`src/rtl/cpu_ctrl_fsm_pkg.sv`:
```
// cpu_ctrl_fsm_pkg: opcodes, state and control-field encodings for the multicycle RV32I controller
package cpu_ctrl_fsm_pkg;
  typedef enum logic [2:0] {S_FETCH, S_DECODE, S_EXEC, S_MEM, S_WB, S_HALT} state_t;
  localparam logic [6:0] OP_R = 7'h33;
  localparam logic [6:0] OP_I = 7'h13;
  localparam logic [6:0] OP_L = 7'h03;
  localparam logic [6:0] OP_S = 7'h23;
  localparam logic [6:0] OP_B = 7'h63;
  localparam logic [6:0] OP_J = 7'h6F;
  localparam logic [6:0] OP_JALR = 7'h67;
  localparam logic [6:0] OP_LUI = 7'h37;
  localparam logic [6:0] OP_AUIPC = 7'h17;
  localparam logic [6:0] OP_SYS = 7'h73;
  localparam logic [1:0] PC_PLUS4 = 2'd0;
  localparam logic [1:0] PC_BRANCH = 2'd1;
  localparam logic [1:0] PC_JALR = 2'd2;
  localparam logic [1:0] WB_ALU = 2'd0;
  localparam logic [1:0] WB_LOAD = 2'd1;
  localparam logic [1:0] WB_PC4 = 2'd2;
  localparam logic [1:0] WB_IMM = 2'd3;
  localparam logic [1:0] FAULT_NONE = 2'd0;
  localparam logic [1:0] FAULT_ILLEGAL = 2'd1;
  localparam logic [1:0] FAULT_TIMEOUT = 2'd2;
  localparam logic [1:0] FAULT_SYS = 2'd3;
  function automatic logic op_legal(input logic [6:0] op);
    return op inside {OP_R, OP_I, OP_L, OP_S, OP_B, OP_J, OP_JALR, OP_LUI, OP_AUIPC};
  endfunction
endpackage

```
`src/rtl/cpu_ctrl_fsm_mem_wait_timer.sv`:
```
// cpu_ctrl_fsm_mem_wait_timer: counts consecutive not-ready wait cycles, flags expiry on the last allowed one
module cpu_ctrl_fsm_mem_wait_timer #(
  parameter int MEM_TIMEOUT = 16
) (
  input  logic clk,
  input  logic rst,
  input  logic en,
  output logic expire
);
  localparam int TW = MEM_TIMEOUT > 1 ? $clog2(MEM_TIMEOUT) : 1;
  logic [TW-1:0] timer;
  assign expire = en && timer == TW'(MEM_TIMEOUT - 1);
  always_ff @(posedge clk)
    if (rst || !en || expire) timer <= '0;
    else timer <= timer + TW'(1);
endmodule

```
`src/rtl/cpu_ctrl_fsm.sv`:
```
// cpu_ctrl_fsm: multicycle fetch/decode/exec/mem/wb controller with memory timeout, halt and retire count
import cpu_ctrl_fsm_pkg::*;
module cpu_ctrl_fsm #(
  parameter int MEM_TIMEOUT = 16,
  parameter int CNT_W = 32
) (
  input  logic clk,
  input  logic rst,
  input  logic [31:0] inst,
  input  logic imem_ready,
  input  logic dmem_ready,
  input  logic branch_taken,
  output logic imem_req,
  output logic ir_write,
  output logic pc_write,
  output logic [1:0] pc_src,
  output logic reg_write,
  output logic [1:0] wb_sel,
  output logic mem_read,
  output logic mem_write,
  output logic halt,
  output logic [1:0] fault_code,
  output logic [CNT_W-1:0] instret
);
  state_t state, state_n;
  logic [1:0] fault_n;
  logic [6:0] op;
  logic ready, waiting, expire, retire;
  logic unused_inst;
  assign op = inst[6:0];
  assign unused_inst = ^inst[31:7];
  assign ready = state == S_FETCH ? imem_ready : dmem_ready;
  assign waiting = (state == S_FETCH || state == S_MEM) && !ready;
  cpu_ctrl_fsm_mem_wait_timer #(.MEM_TIMEOUT(MEM_TIMEOUT)) u_timer (
    .clk(clk), .rst(rst), .en(waiting), .expire(expire)
  );
  always_comb begin
    state_n = state;
    fault_n = fault_code;
    retire = 1'b0;
    imem_req = 1'b0;
    ir_write = 1'b0;
    pc_write = 1'b0;
    pc_src = PC_PLUS4;
    reg_write = 1'b0;
    wb_sel = WB_ALU;
    mem_read = 1'b0;
    mem_write = 1'b0;
    case (state)
      S_FETCH: begin
        imem_req = 1'b1;
        ir_write = imem_ready;
        state_n = imem_ready ? S_DECODE : expire ? S_HALT : S_FETCH;
        fault_n = !imem_ready && expire ? FAULT_TIMEOUT : fault_code;
      end
      S_DECODE: begin
        state_n = op_legal(op) ? S_EXEC : S_HALT;
        fault_n = op == OP_SYS ? FAULT_SYS : op_legal(op) ? fault_code : FAULT_ILLEGAL;
      end
      S_EXEC: begin
        pc_write = op == OP_B;
        pc_src = op == OP_B && branch_taken ? PC_BRANCH : PC_PLUS4;
        retire = op == OP_B;
        state_n = op == OP_B ? S_FETCH : (op == OP_L || op == OP_S) ? S_MEM : S_WB;
      end
      S_MEM: begin
        mem_read = op == OP_L;
        mem_write = op == OP_S;
        pc_write = dmem_ready && op == OP_S;
        retire = dmem_ready && op == OP_S;
        state_n = dmem_ready ? (op == OP_S ? S_FETCH : S_WB) : expire ? S_HALT : S_MEM;
        fault_n = !dmem_ready && expire ? FAULT_TIMEOUT : fault_code;
      end
      S_WB: begin
        reg_write = 1'b1;
        wb_sel = op == OP_L ? WB_LOAD : (op == OP_J || op == OP_JALR) ? WB_PC4 : op == OP_LUI ? WB_IMM : WB_ALU;
        pc_write = 1'b1;
        pc_src = op == OP_J ? PC_BRANCH : op == OP_JALR ? PC_JALR : PC_PLUS4;
        retire = 1'b1;
        state_n = S_FETCH;
      end
      S_HALT: state_n = S_HALT;
      default: state_n = S_FETCH;
    endcase
    if (rst) begin
      imem_req = 1'b0;
      ir_write = 1'b0;
      pc_write = 1'b0;
      reg_write = 1'b0;
      mem_read = 1'b0;
      mem_write = 1'b0;
    end
  end
  always_ff @(posedge clk)
    if (rst) begin
      state <= S_FETCH;
      halt <= 1'b0;
      fault_code <= FAULT_NONE;
      instret <= '0;
    end else begin
      state <= state_n;
      halt <= halt || state_n == S_HALT;
      fault_code <= fault_n;
      instret <= instret + CNT_W'(retire);
    end
endmodule

```
`config.mk`:
```
export PLATFORM = asap7
export DESIGN_NAME = cpu_ctrl_fsm
export DESIGN_NICKNAME = d
export VERILOG_FILES = /design/src/rtl/cpu_ctrl_fsm_pkg.sv /design/src/rtl/cpu_ctrl_fsm_mem_wait_timer.sv /design/src/rtl/cpu_ctrl_fsm.sv
export SDC_FILE = /design/constraint.sdc
export NUM_CORES = 1
export LEC_CHECK = 0
export BUFFER_PORTS_ARGS = -buffer_cell BUFx2_ASAP7_75t_R
export CAP_MARGIN = 20
export CORE_ASPECT_RATIO = 0.75
export CORE_MARGIN = 2
export CORE_UTILIZATION = 39
export CORNER = BC
export DETAILED_ROUTE_END_ITERATION = 7
export HOLD_SLACK_MARGIN = 3.0
export PLACE_DENSITY_LB_ADDON = 0.05
export SYNTH_ARGS = -nofsm -noshare
export SYNTH_HDL_FRONTEND = slang
export SYNTH_SLANG_ARGS = --single-unit
export TNS_END_PERCENT = 5
```
`constraint.sdc`:
```
# times in ps, capacitances in fF
create_clock -name clk -period 210 [get_ports clk]
set_clock_uncertainty 15 [all_clocks]
set_input_delay 21 -clock clk [delete_from_list [all_inputs] [get_ports clk]]
set_output_delay 21 -clock clk [all_outputs]
set_load 0.5 [all_outputs]
```
# --- Word level (Yosys, flattened, before mapping) ---
# Cells that the tools add are included.
classes:
  reduce_logical: 20
  n_lt_le_gt_ge: 0
  shift: 0
  bitwise_logic: 0
  mux: 35
  n_addsub: 2
  n_div: 0
  mul: 0
  eq_ne: 20
op_table:
  columns: ["operator", "count"]
  rows:
  - ["adder 32 x 1 -> 32 bit", 1]
  - ["equality test 7 bit (second input constant)", 4]
  - ["2-to-1 mux 3 bit", 8]
  - ["equality test 7 x 6 -> 1 bit (second input constant)", 3]
  - ["2-to-1 mux 2 bit", 10]
  - ["case mux 3 bit (5 select lines)", 1]
  - ["equality test 7 x 5 -> 1 bit (second input constant)", 2]
  - ["2-to-1 mux 1 bit", 13]
  - ["equality test 3 bit (second input constant)", 3]
  - ["nonzero test 9 bit", 1]
  - ["equality test 7 x 2 -> 1 bit (second input constant)", 1]
  - ["equality test 3 x 2 -> 1 bit (second input constant)", 2]
  - ["logical AND 1 bit", 6]
  - ["logical OR 1 bit", 6]
  - ["case mux 2 bit (3 select lines)", 1]
  - ["adder 4 x 1 -> 4 bit (second input constant)", 1]
  - ["equality test 4 bit (second input constant)", 1]
  - ["zero test 1 bit", 4]
  - ["!= test 2 x 1 -> 1 bit (second input constant)", 2]
  - ["case mux 2 bit (2 select lines)", 1]
  - ["AND reduction 4 bit", 1]
  - ["equality test 3 x 1 -> 1 bit (second input constant)", 1]
  - ["zero test 3 bit", 1]
  - ["!= test 3 bit (second input constant)", 1]
  - ["other kinds (2)", 2]
totals:
  ff_bits: 42
  n_memories: 0
  latchBits: 0
  output_inout_bits: 45
  inputBits: 37
  ramBits: 0
  mem_bits_ro: 0

# --- Longest topological paths before layout ---
# Gate-level depths: netlist of run 1.
logic_depth:
  ltp_word: 10
  ltp_mapped: 8
  depth_no_buf: 6

# --- Modules after synthesis ---
# A second synthesis of run 1 with hierarchy kept.
hier_totals:
  hier_cells: 348
  hier_area_um2: 39.337
by_module_without_submodules:
  columns: ["mod", "cells_each", "seq_area_each_um2", "instances", "area_each_um2"]
  rows:
  - ["cpu_ctrl_fsm", 331, 11.081, 1, 36.917]
  - ["cpu_ctrl_fsm_mem_wait_timer", 17, 1.166, 1, 2.420]

# --- Worst setup path after synthesis of run 1 ---
# OpenSTA, ideal clock, no wires.
synth_timing:
  path_type: "register -> register"
  from: "register state[2]"
  to: "register instret[18]"
  stages_incl_launch_ff: 9
  arrival_time_ps: 195.0
  setup_ps: 15.4
  path_buffers: 2
  t_required_ps: 179.6
  setup_slack_ps: -15.5
  path_cell_list: "DFFHQNx1 BUFx6f INVx4 OR3x2 OR4x1 BUFx6f AO21x2 OR4x1 NAND2x1"
synth_via:
  elab_chain_len: 3
  elab_cells_between_ends: 5
  cone_classes: "add/sub (1); eq/ne (3); mux (1)"
synth_lines:
  columns: ["item", "line_no", "rtl"]
  rows:
  - ["from (decl)", "cpu_ctrl_fsm.sv:25", "state_t state, state_n;"]
  - ["from (signal assigned)", "cpu_ctrl_fsm.sv:101", "state <= state_n;"]
  - ["equality test 3 bit or equality test 3 x 2 -> 1 bit (tied branches)", "cpu_ctrl_fsm.sv:49", "case (state)"]
  - ["case mux 1 bit (3 select lines) *", "cpu_ctrl_fsm.sv:49", null]
  - ["adder 32 x 1 -> 32 bit *", "cpu_ctrl_fsm.sv:104", "instret <= instret + CNT_W'(retire);"]
  - ["to (signal assigned)", "cpu_ctrl_fsm.sv:104", null]
  - ["to (decl)", "cpu_ctrl_fsm.sv:23", "output logic [CNT_W-1:0] instret"]
# Every way passes the cells marked *; elsewhere a longest branch is shown, timed or not.
# A chain may end at the register's enable or synchronous reset.

# --- Worst setup path after layout of run 1 ---
layout_timing:
  from: "register state[0]"
  to: "output pc_write"
layout_via:
  elab_chain_len: 3
  elab_cells_between_ends: 5
  cone_classes: "eq/ne (3); mux (2)"
layout_lines:
  columns: ["item", "line_no", "rtl"]
  rows:
  - ["equality test 3 bit or equality test 3 x 2 -> 1 bit (tied branches)", "cpu_ctrl_fsm.sv:49", null]
  - ["case mux 1 bit (3 select lines) *", "cpu_ctrl_fsm.sv:49", null]
  - ["2-to-1 mux 1 bit *", "cpu_ctrl_fsm.sv:85", "if (rst) begin"]
  - ["to (decl)", "cpu_ctrl_fsm.sv:15", "output logic pc_write,"]
# Marks and branches as above.

==> flow_metrics.env, run 1 <==
export IMPL_status="finished with violations"
export IMPL_failed_checks="negative setup slack"
export IMPL_via_per_inst=6.57
export IMPL_cp_endpoint="pc_write"
export IMPL_multiInputGateArea_um2=23.2
export IMPL_arrival_ps=220
export IMPL_vias=3455
export IMPL_ys_seq_area_share_pct=31.4
export IMPL_clockBufferDepth=2
export IMPL_crit_path_frequent_cell="BUFx3"
export IMPL_cp_slowest_stage_delay_ps=51
export IMPL_synth_top_cell_area_share_pct=31.4
export IMPL_drv_slew=0
export IMPL_max_slew_margin_rel_pct=85.4
export IMPL_fin_nets=501
export IMPL_synthTopCellsByCount="48 x INVx1, 42 x DFFHQNx1, 23 x NOR2x1, 23 x OR4x1, 22 x OR3x1"
export IMPL_grt_pass1_vias=3107
export IMPL_synthesis_area_um2=39.0
export IMPL_r2r_end="instret[23]$_SDFF_PP0_"
export IMPL_die_area_um2=197
export IMPL_critPathLaunchType="register"
export IMPL_crit_fanout=4
export IMPL_finalHoldViolCount=0
export IMPL_cts_tree="done"
export IMPL_io_pins=82
export IMPL_worstMarginPinSlew_ps=46.8
export IMPL_ir_worst_vdd_mv=3.99
export IMPL_syn_inst=333
export IMPL_maxCapViolCount=0
export IMPL_p_per_area_nw_per_um2=11100
export IMPL_insertedDiodeCount=0
export IMPL_ys_ff_latch=42
export IMPL_cts_made_buffers=5
export IMPL_coreArea_um2=95.8
export IMPL_ff_latch_area_um2=12.3
export IMPL_crit_family="simple AND/OR/NAND/NOR gates"
export IMPL_wl_per_cell_um=1.80
export IMPL_firstDrtPassIters=4
export IMPL_setup_viol=39
export IMPL_start_util_pct=40.7
export IMPL_timing_fmax_mhz=3910
export IMPL_min_path_cells=5
export IMPL_whs_ps=10.6
export IMPL_grt_util_m4_pct=2.69
export IMPL_crit_start="state[0]$_SDFF_PP0_"
export IMPL_crit_type="reg -> out"
export IMPL_clkTransAtPathRegs_ps=18
export IMPL_rrSetupSlack_ps=-29
export IMPL_yosys_cell_types_count=35
export IMPL_dr_wl_m4_um=92
export IMPL_p_leak_uw=0.0387
export IMPL_ant_nets=0
export IMPL_wl_m3_um=398
export IMPL_rsz0062_at_grt="yes"
export IMPL_m2Wirelength_um=429
export IMPL_grt_overflow=0
export IMPL_yosys_area_top_type="DFFHQNx1"
export IMPL_async_flop_share_pct=0
export IMPL_drc=0
export IMPL_hp_class="in -> reg"
export IMPL_use_m3_pct=9.99
export IMPL_drive_gt1_share_pct=49.4
export IMPL_cts_root_buffer="BUFx4"
export IMPL_die_y_um=12.7
export IMPL_fin_crit_ps=256
export IMPL_finalWeightedCongestion=0.574
export IMPL_required_ps=174
export IMPL_final_util_pct=54.2
export IMPL_cp_num_cells=6
export IMPL_track_usage_pct=5.84
export IMPL_dp_hpwl_um=763
export IMPL_crit_path_end_kind="primary output"
export IMPL_clock_sink_count=42
export IMPL_ys_top_cells_by_area="DFFHQNx1 31%, OR4x1 6.0%, INVx1 5.4%"
export IMPL_synthesis_nets=370
export IMPL_worstPathCellList="BUFx3 > OR3x1 > OR5x1 > OA211x2 > NOR2x1 > BUFx3"
export IMPL_grt_pass1_wl_um=1520
export IMPL_busiest_layer="M2"
export IMPL_synthFlopType="DFFHQNx1"
export IMPL_yosysWarnings=1
export IMPL_finalWorstSetupSlack_ps=-45.5
export IMPL_numPortBuffers=56
export IMPL_fin_crit_sh_pct=122
export IMPL_synth_most_common_cell="INVx1"
export IMPL_cp_slowest_cell="DFFHQNx2"
export IMPL_rows=31
export IMPL_gr_usage_m2_pct=14.5
export IMPL_path_buf_inv=2
export IMPL_rr_worst_depth=10
export IMPL_die_width_um=15.5
export IMPL_htree_levels=2
export IMPL_fillCellCount=560
export IMPL_syn_to_final_growth_pct=33.1
export IMPL_r2r_start="state[0]$_SDFF_PP0_"
export IMPL_drt_wl_total_um=948
export IMPL_avgSynthCellArea_um2=0.117
export IMPL_drt_initial_drc_count=64
export IMPL_grt_max_degree=16
export IMPL_clk_latency_ps=43
report_power, final:
part	internal, µW	switching [µW]
Clock	71.4	102
Sequential	308	3.90
Combinational	49.6	44.4
Total	429	150
logic make-up (layout without fill, tap and decap cells):
logic type	after synthesis	after routing	share of synthesized area (%)
AO/OA/AOI/OAI	69	69	19.4
flip-flops	42	42	31.4
XOR/XNOR	13	13	5.35
AND/OR/NAND/NOR	142	142	34.0
buffers and inverters	67	198	9.87
timing repair:
action | CTS | global route
pin swaps | 16 | 6
gates resized for setup | 5 | 4
hold buffers | 4 | 0
hold endpoints to repair | 5 | 0
endpoints found under the setup margin | 37 | 41
setup buffers | 2 | 0
state kept, by name, summed over array words and instances (netlist names):
signal	count
instret	32
u_timer.timer	4
state	3
fault_code	2
halt	1
layer usage:
| metal | vias up | share of wire, % |
|---|---|---|
| M6 | 0 | 0 |
| M7 | - | 0 |
| M2 | 1837 | 45 |
| M5 | 0 | 3.0 |
| M3 | 183 | 42 |
| M1 | 1400 | - |
| M4 | 35 | 9.7 |
per-stage QoR:
step	total power [µW]	area, µm²	instances	TNS, ps	setup WS [ps]
after global routing	595	51.9	526	-1124	-54.0
after global placement	410	50.4	513	-375	-17.4
after CTS	581	51.7	526	-782	-45.5
after floorplan	378	39.0	333	-271	-14.7
final	578	51.9	526	-826	-45.5
after detailed placement	410	50.4	513	-369	-16.9
worst min path at each step:
| stage | start | end | slack, ps |
|---|---|---|---|
| 3_3_place_gp | rst | fault_code[0]$_SDFFE_PP0P_ | 24 |
| 2_1_floorplan | rst | instret[19]$_SDFF_PP0_ | 24 |
| 5_1_grt | dmem_ready | state[2]$_SDFF_PP0_ | 10 |
| 4_1_cts | dmem_ready | state[2]$_SDFF_PP0_ | 9 |
| 3_5_place_dp | rst | fault_code[0]$_SDFFE_PP0P_ | 25 |
| 6_report | dmem_ready | state[2]$_SDFF_PP0_ | 11 |
layout make-up:
cell class                      count  area share [%]
Clock buffer                        6            1.21
Clock inverter                      1           0.140
Inverter                           50            4.35
Multi-Input combinational cell    224            44.6
Sequential cell                    42            23.6
Tap cell                           62            3.48
Timing Repair Buffer              141            22.6
tightest hold or removal path: stages:
cell	delay (ps)
BUFx2	12
BUFx3	14
AO21x1	16
AOI22x1	9
AOI21x1	8
placed cells by master, fill, tap and decap left out, types with 2 or more instances in the layout:
cell type,netlist,final
BUFx6f,4,4
AO21x2,2,3
OR4x1,23,23
AND4x1,6,6
BUFx3,2,79
BUFx2,10,58
AND2x2,21,21
BUFx4,0,5
AO21x1,14,13
NOR3x1,2,2
INVx1,48,48
NOR2x1,23,22
DFFHQNx1,42,41
INVx3,0,2
OR2x2,12,12
OA211x2,7,7
OR3x1,22,22
NAND2x1,6,5
OR5x1,5,5
OAI21x1,7,7
OAI22x1,2,2
AND3x1,19,18
AO32x1,2,2
AOI21x1,14,14
OA21x2,17,17
XNOR2x2,12,12
Note: power is estimated with default switching activity, not from simulation.
==> inputs of run 2 (changes only) <==
ABC_AREA = 1   (was unset)
==> flow_metrics.env, run 2 <==
export IMPL_status="finished with violations"
export IMPL_failed_checks="negative setup slack"
export IMPL_final_cell_mix="77 x INVx1, 65 x BUFx3, 58 x BUFx2, 41 x NOR2x1, 40 x DFFHQNx1"
export IMPL_clockBufferDepth=2
export IMPL_fin_crit_ps=237
export IMPL_stdcell_count=565
export IMPL_crit_path_frequent_cell="OAI21x1"
export IMPL_finalWeightedCongestion=0.556
export IMPL_crit_family="simple AND/OR/NAND/NOR gates"
export IMPL_fin_nets=535
export IMPL_place_ws_ps=-24.3
export IMPL_crit_type="reg -> reg"
export IMPL_grt_max_degree=31
export IMPL_crit_start="state[1]$_SDFF_PP0_"
export IMPL_clock_sink_count=42
export IMPL_die_width_um=16.2
export IMPL_insertedDiodeCount=0
export IMPL_ant_nets=0
export IMPL_async_flop_share_pct=0
export IMPL_drv_slew=0
export IMPL_die_y_um=13.1
export IMPL_drt_wl_total_um=1000
export IMPL_synthesis_nets=407
export IMPL_die_area_um2=212
export IMPL_cp_num_cells=9
export IMPL_via_per_inst=6.14
export IMPL_numPortBuffers=56
export IMPL_required_ps=226
export IMPL_ys_ff_latch=42
export IMPL_yosys_area_top_type="DFFHQNx1"
export IMPL_coreArea_um2=108
export IMPL_vias=3469
export IMPL_synthFlopType="DFFHQNx1"
export IMPL_cts_tree="done"
export IMPL_largest_reg_flops=32
export IMPL_maxCapViolCount=0
export IMPL_cts_root_buffer="BUFx4"
export IMPL_start_util_pct=40.2
export IMPL_r2r_end="instret[20]$_SDFF_PP0_"
export IMPL_ir_worst_vdd_mv=3.91
export IMPL_crit_path_end_kind="register"
export IMPL_r2r_start="state[1]$_SDFF_PP0_"
export IMPL_critPathLaunchType="register"
export IMPL_dpl_cell_area_um2=54.3
export IMPL_ys_top_cells_by_area="DFFHQNx1 28%, NOR2x1 8.5%, NAND3x1 8.1%"
export IMPL_final_area_um2=56.8
export IMPL_synth_most_common_cell="INVx1"
export IMPL_setup_viol=36
export IMPL_max_slew_margin_rel_pct=66.3
export IMPL_clk_latency_ps=44
export IMPL_hp_class="in -> reg"
export IMPL_rsz0062_at_grt="yes"
export IMPL_cp_slowest_stage_delay_ps=52
export IMPL_reg_top3="instret x32, u_timer.timer x4, state x3"
export IMPL_wl_per_cell_um=1.77
export IMPL_yosys_cell_types_count=31
export IMPL_largest_register="instret"
export IMPL_final_common_cell="INVx1"
export IMPL_cp_endpoint="instret[20]$_SDFF_PP0_"
export IMPL_yosysWarnings=1
export IMPL_worstPathCellList="BUFx6f > AND3x4 > INVx3 > OAI21x1 > OAI21x1 > NOR2x2 > NAND3x2 > OAI21x1 > AOI21x1"
export IMPL_syn_to_final_growth_pct=31.1
export IMPL_finalWorstSetupSlack_ps=-27.1
export IMPL_track_usage_pct=5.83
export IMPL_hold_start="inst[5]"
export IMPL_rr_worst_depth=9
export IMPL_p_leak_uw=0.0388
export IMPL_multiInputGateArea_um2=27.0
export IMPL_rows=33
export IMPL_dp_cells=546
export IMPL_grt_overflow=0
export IMPL_firstDrtPassIters=3
export IMPL_syn_inst=370
export IMPL_worstMarginPinSlew_ps=108
export IMPL_synthTopCellsByCount="79 x INVx1, 42 x DFFHQNx1, 42 x NOR2x1"
export IMPL_avgSynthCellArea_um2=0.117
export IMPL_ff_latch_area_um2=12.3
export IMPL_p_per_area_nw_per_um2=12200
export IMPL_htree_levels=2
export IMPL_synth_top_cell_area_share_pct=28.2
export IMPL_drt_initial_drc_count=58
export IMPL_grt_pass1_wl_um=1620
export IMPL_drive_gt1_share_pct=39.9
export IMPL_dp_hpwl_um=831
export IMPL_grt_pass1_vias=3289
export IMPL_fillCellCount=655
export IMPL_io_pins=82
export IMPL_timing_fmax_mhz=4220
export IMPL_whs_ps=6.01
export IMPL_cts_made_buffers=5
export IMPL_clkTransAtPathRegs_ps=21
export IMPL_ys_seq_area_share_pct=28.2
export IMPL_fin_crit_sh_pct=113
export IMPL_synthesis_area_um2=43.4
export IMPL_crit_fanout=5
export IMPL_rrSetupSlack_ps=-27
export IMPL_arrival_ps=253
export IMPL_finalHoldViolCount=0
export IMPL_drc=0
export IMPL_cp_slowest_cell="DFFHQNx2"
export IMPL_path_buf_inv=2
[run 2: changes by cell type in the layout (fill, tap and decap cells not counted), moves of 12 or more]
cell     before  now
BUFx3        79   65
OR3x1        22    2
XNOR2x2      12    0
NOR2x1       22   41
OR4x1        23    3
NOR2x2        1   15
NAND3x1       1   22
INVx1        48   77
NAND2x1       5   18
OAI21x1       7   21
[run 2: worst min-delay path, delay by kind of cell]
kind	cells	cell delay, ps
AOI/OAI and AO/OA	1	15
buffers and inverters	1	14
and+or+nand+nor	2	28
[run 2: kinds of logic after synthesis]
logic type / Yosys count / synth area share (%)
XOR/XNOR: 6 / 2.25
AO/OA/AOI/OAI: 68 / 17.3
flip-flops: 42 / 28.2
AND/OR/NAND/NOR: 163 / 42.3
buffers and inverters: 91 / 9.92
[run 2: stage by stage]
stage / utilization (%) / power [µW] / TNS (ps)
2_1_floorplan: - / 391 / -550
3_3_place_gp: 50.4 / 426 / -343
3_5_place_dp: 50.4 / 427 / -382
4_1_cts: 52.2 / 695 / -580
5_1_grt: 52.7 / 708 / -942
6_report: 52.7 / 691 / -662
[run 2: timing repair]
item / in CTS / in global routing
gates resized for setup: 7 / 2
endpoints found under the setup margin: 36 / 37
gates cloned: 0 / 0
hold endpoints to repair: 3 / 0
setup buffers: 4 / 5
pin swaps: 10 / 9
hold buffers: 2 / 0
[run 2: area by class of cell]
cell class / count / area share, %
Clock buffer: 7 / 2.08
Clock inverter: 1 / 0.180
Inverter: 85 / 6.80
Multi-Input combinational cell: 237 / 47.5
Sequential cell: 42 / 21.6
Tap cell: 66 / 3.39
Timing Repair Buffer: 127 / 18.5
[run 2: where the power goes]
group	switching, µW	total [µW]	internal [µW]
clock network	113	270	156
logic	56.6	106	49.6
registers	4.86	315	310
[run 2: worst min-delay path by stage]
stage / to / cells after the start
2_1_floorplan: state[1]$_SDFF_PP0_ / 2
3_3_place_gp: u_timer.timer[1]$_SDFF_PP0_ / 2
3_5_place_dp: u_timer.timer[1]$_SDFF_PP0_ / 2
4_1_cts: fault_code[1]$_SDFFE_PP0P_ / 4
5_1_grt: fault_code[1]$_SDFFE_PP0P_ / 4
6_report: fault_code[1]$_SDFFE_PP0P_ / 4
[run 2: per-layer routing]
layer  vias to the layer above  routed length, µm  global-route usage [%]
M7                           -                  0                       0
M6                           0                  0                       0
M5                           0                 35                    1.54
M4                          44                 79                    2.08
M3                         158                396                    9.52
M2                        1840                489                    15.4
M1                        1427                  -                       -
==> inputs of run 3 (changes only) <==
--- a/config.mk
+++ b/config.mk
@@ -16,3 +16,3 @@
 export HOLD_SLACK_MARGIN = 3.0
-export PLACE_DENSITY_LB_ADDON = 0.05
+export SETUP_SLACK_MARGIN = 10.0
 export SYNTH_ARGS = -nofsm -noshare
==> constraint.sdc (replaced) <==
# times in ps, capacitances in fF
create_clock -name clk -period 210 [get_ports clk]
set_clock_uncertainty 15 [all_clocks]
set_input_delay 10.5 -clock clk [delete_from_list [all_inputs] [get_ports clk]]
set_output_delay 10.5 -clock clk [all_outputs]
set_load 0.5 [all_outputs]
==> flow_metrics.env, run 3 (synthesis gave the netlist of run 2 again) <==
export IMPL_status="finished with violations"
export IMPL_failed_checks="negative setup slack"
export IMPL_clk_latency_ps=44
export IMPL_drv_slew=0
export IMPL_cts_root_buffer="BUFx4"
export IMPL_rows=33
export IMPL_cts_made_buffers=5
export IMPL_ir_worst_vdd_mv=3.23
export IMPL_max_slew_margin_rel_pct=64.2
export IMPL_fin_crit_ps=229
export IMPL_drc=0
export IMPL_die_width_um=16.2
export IMPL_required_ps=185
export IMPL_p_per_area_nw_per_um2=10700
export IMPL_hp_class="in -> reg"
export IMPL_largest_register="instret"
export IMPL_start_util_pct=40.2
export IMPL_crit_path_end_kind="primary output"
export IMPL_coreArea_um2=108
export IMPL_grt_overflow=0
export IMPL_reg_top3="instret x32, u_timer.timer x4, state x3"
export IMPL_critPathLaunchType="register"
export IMPL_drt_wl_total_um=969
export IMPL_io_pins=82
export IMPL_die_y_um=13.1
export IMPL_p_leak_uw=0.0374
export IMPL_fillCellCount=616
export IMPL_final_area_um2=55.9
export IMPL_cts_tree="done"
export IMPL_htree_levels=2
export IMPL_setup_viol=28
export IMPL_numPortBuffers=56
export IMPL_dp_hpwl_um=812
export IMPL_grt_pass1_wl_um=1530
export IMPL_final_cell_mix="77 x INVx1, 64 x BUFx2, 55 x BUFx3, 42 x NOR2x1, 40 x DFFHQNx1"
export IMPL_stdcell_count=561
export IMPL_rsz0062_at_grt="yes"
export IMPL_maxCapViolCount=0
export IMPL_worstMarginPinSlew_ps=115
export IMPL_largest_reg_flops=32
export IMPL_crit_fanout=4
export IMPL_drt_initial_drc_count=46
export IMPL_syn_to_final_growth_pct=29.0
export IMPL_clock_sink_count=42
export IMPL_final_common_cell="INVx1"
export IMPL_vias=3419
export IMPL_grt_max_degree=31
export IMPL_timing_fmax_mhz=4360
export IMPL_arrival_ps=204
export IMPL_firstDrtPassIters=6
export IMPL_finalWeightedCongestion=0.570
export IMPL_finalWorstSetupSlack_ps=-19.2
export IMPL_dp_cells=538
export IMPL_finalHoldViolCount=0
export IMPL_fin_nets=531
export IMPL_fin_crit_sh_pct=109
export IMPL_insertedDiodeCount=0
export IMPL_ff_latch_area_um2=12.3
export IMPL_clockBufferDepth=2
export IMPL_multiInputGateArea_um2=27.1
export IMPL_crit_type="reg -> out"
export IMPL_ant_nets=0
export IMPL_clkTransAtPathRegs_ps=22
export IMPL_grt_pass1_vias=3161
export IMPL_drive_gt1_share_pct=39.4
export IMPL_via_per_inst=6.09
export IMPL_wl_per_cell_um=1.73
export IMPL_dpl_cell_area_um2=53.6
export IMPL_track_usage_pct=5.47
export IMPL_die_area_um2=212
run 3: changes by cell type in the layout (fill, tap and decap cells not counted), sizes merged:
cell  change
INV       +2
BUF       -6
run 3: worst paths after layout:
path / from / end / slack [ps] / depth (start not counted)
max: state[2]$_SDFF_PP0_ / pc_write / -19 / 8
min reg2reg: u_timer.timer[1]$_SDFF_PP0_ / u_timer.timer[1]$_SDFF_PP0_ / 30 / 2
max reg2reg: state[2]$_SDFF_PP0_ / instret[31]$_SDFF_PP0_ / -18 / 10
min: inst[6] / state[1]$_SDFF_PP0_ / 5 / 5
run 3: layout make-up:
type / instances / area share, %
inverter: 85 / 6.88
tap: 66 / 3.44
clock inverter: 3 / 0.443
timing repair buffer: 123 / 18.0
multi-input combinational: 237 / 48.4
clock buffer: 5 / 0.912
sequential: 42 / 22.0
run 3: timing repair:
action,4_1_cts,5_1_grt
pin swaps,3,6
resized for setup,9,0
hold buffers,8,0
setup endpoints to repair,36,46
setup buffers,1,6
endpoints found under the hold margin,16,0
run 3: critical path, stage by stage, from the launching register on:
cell      delay [ps]
DFFHQNx2          52
INVx1             13
AND3x4            24
INVx2              8
OAI21x1           10
BUFx3             15
NOR2x1            11
NOR2x1             8
BUFx2             18
run 3: through the flow:
step	util, %	worst slack (ps)	total power [µW]	setup TNS (ps)	hold WS [ps]
floorplan	-	-30.8	391	-550	6.11
global placement	49.7	-14.8	423	-208	24.5
detailed placement	49.7	-18.3	424	-262	23.8
finish	51.9	-19.2	600	-323	5.35
CTS	51.4	-19.8	604	-319	3.13
global route	51.9	-25.3	616	-512	5.72
run 3: where the power goes:
group	leakage (µW)	internal (µW)	switching [µW]
Clock	0.000560	66.6	116
Sequential	0.00700	310	5.10
Combinational	0.0299	46.5	55.7
run 3: per-layer routing:
| layer | GRT usage [%] | wire length, µm | up-vias |
|---|---|---|---|
| M7 | 0 | 0 | - |
| M6 | 0 | 0 | 0 |
| M5 | 1.41 | 32 | 0 |
| M4 | 1.75 | 76 | 43 |
| M3 | 9.55 | 408 | 149 |
| M2 | 14.0 | 452 | 1808 |
| M1 | - | - | 1419 |
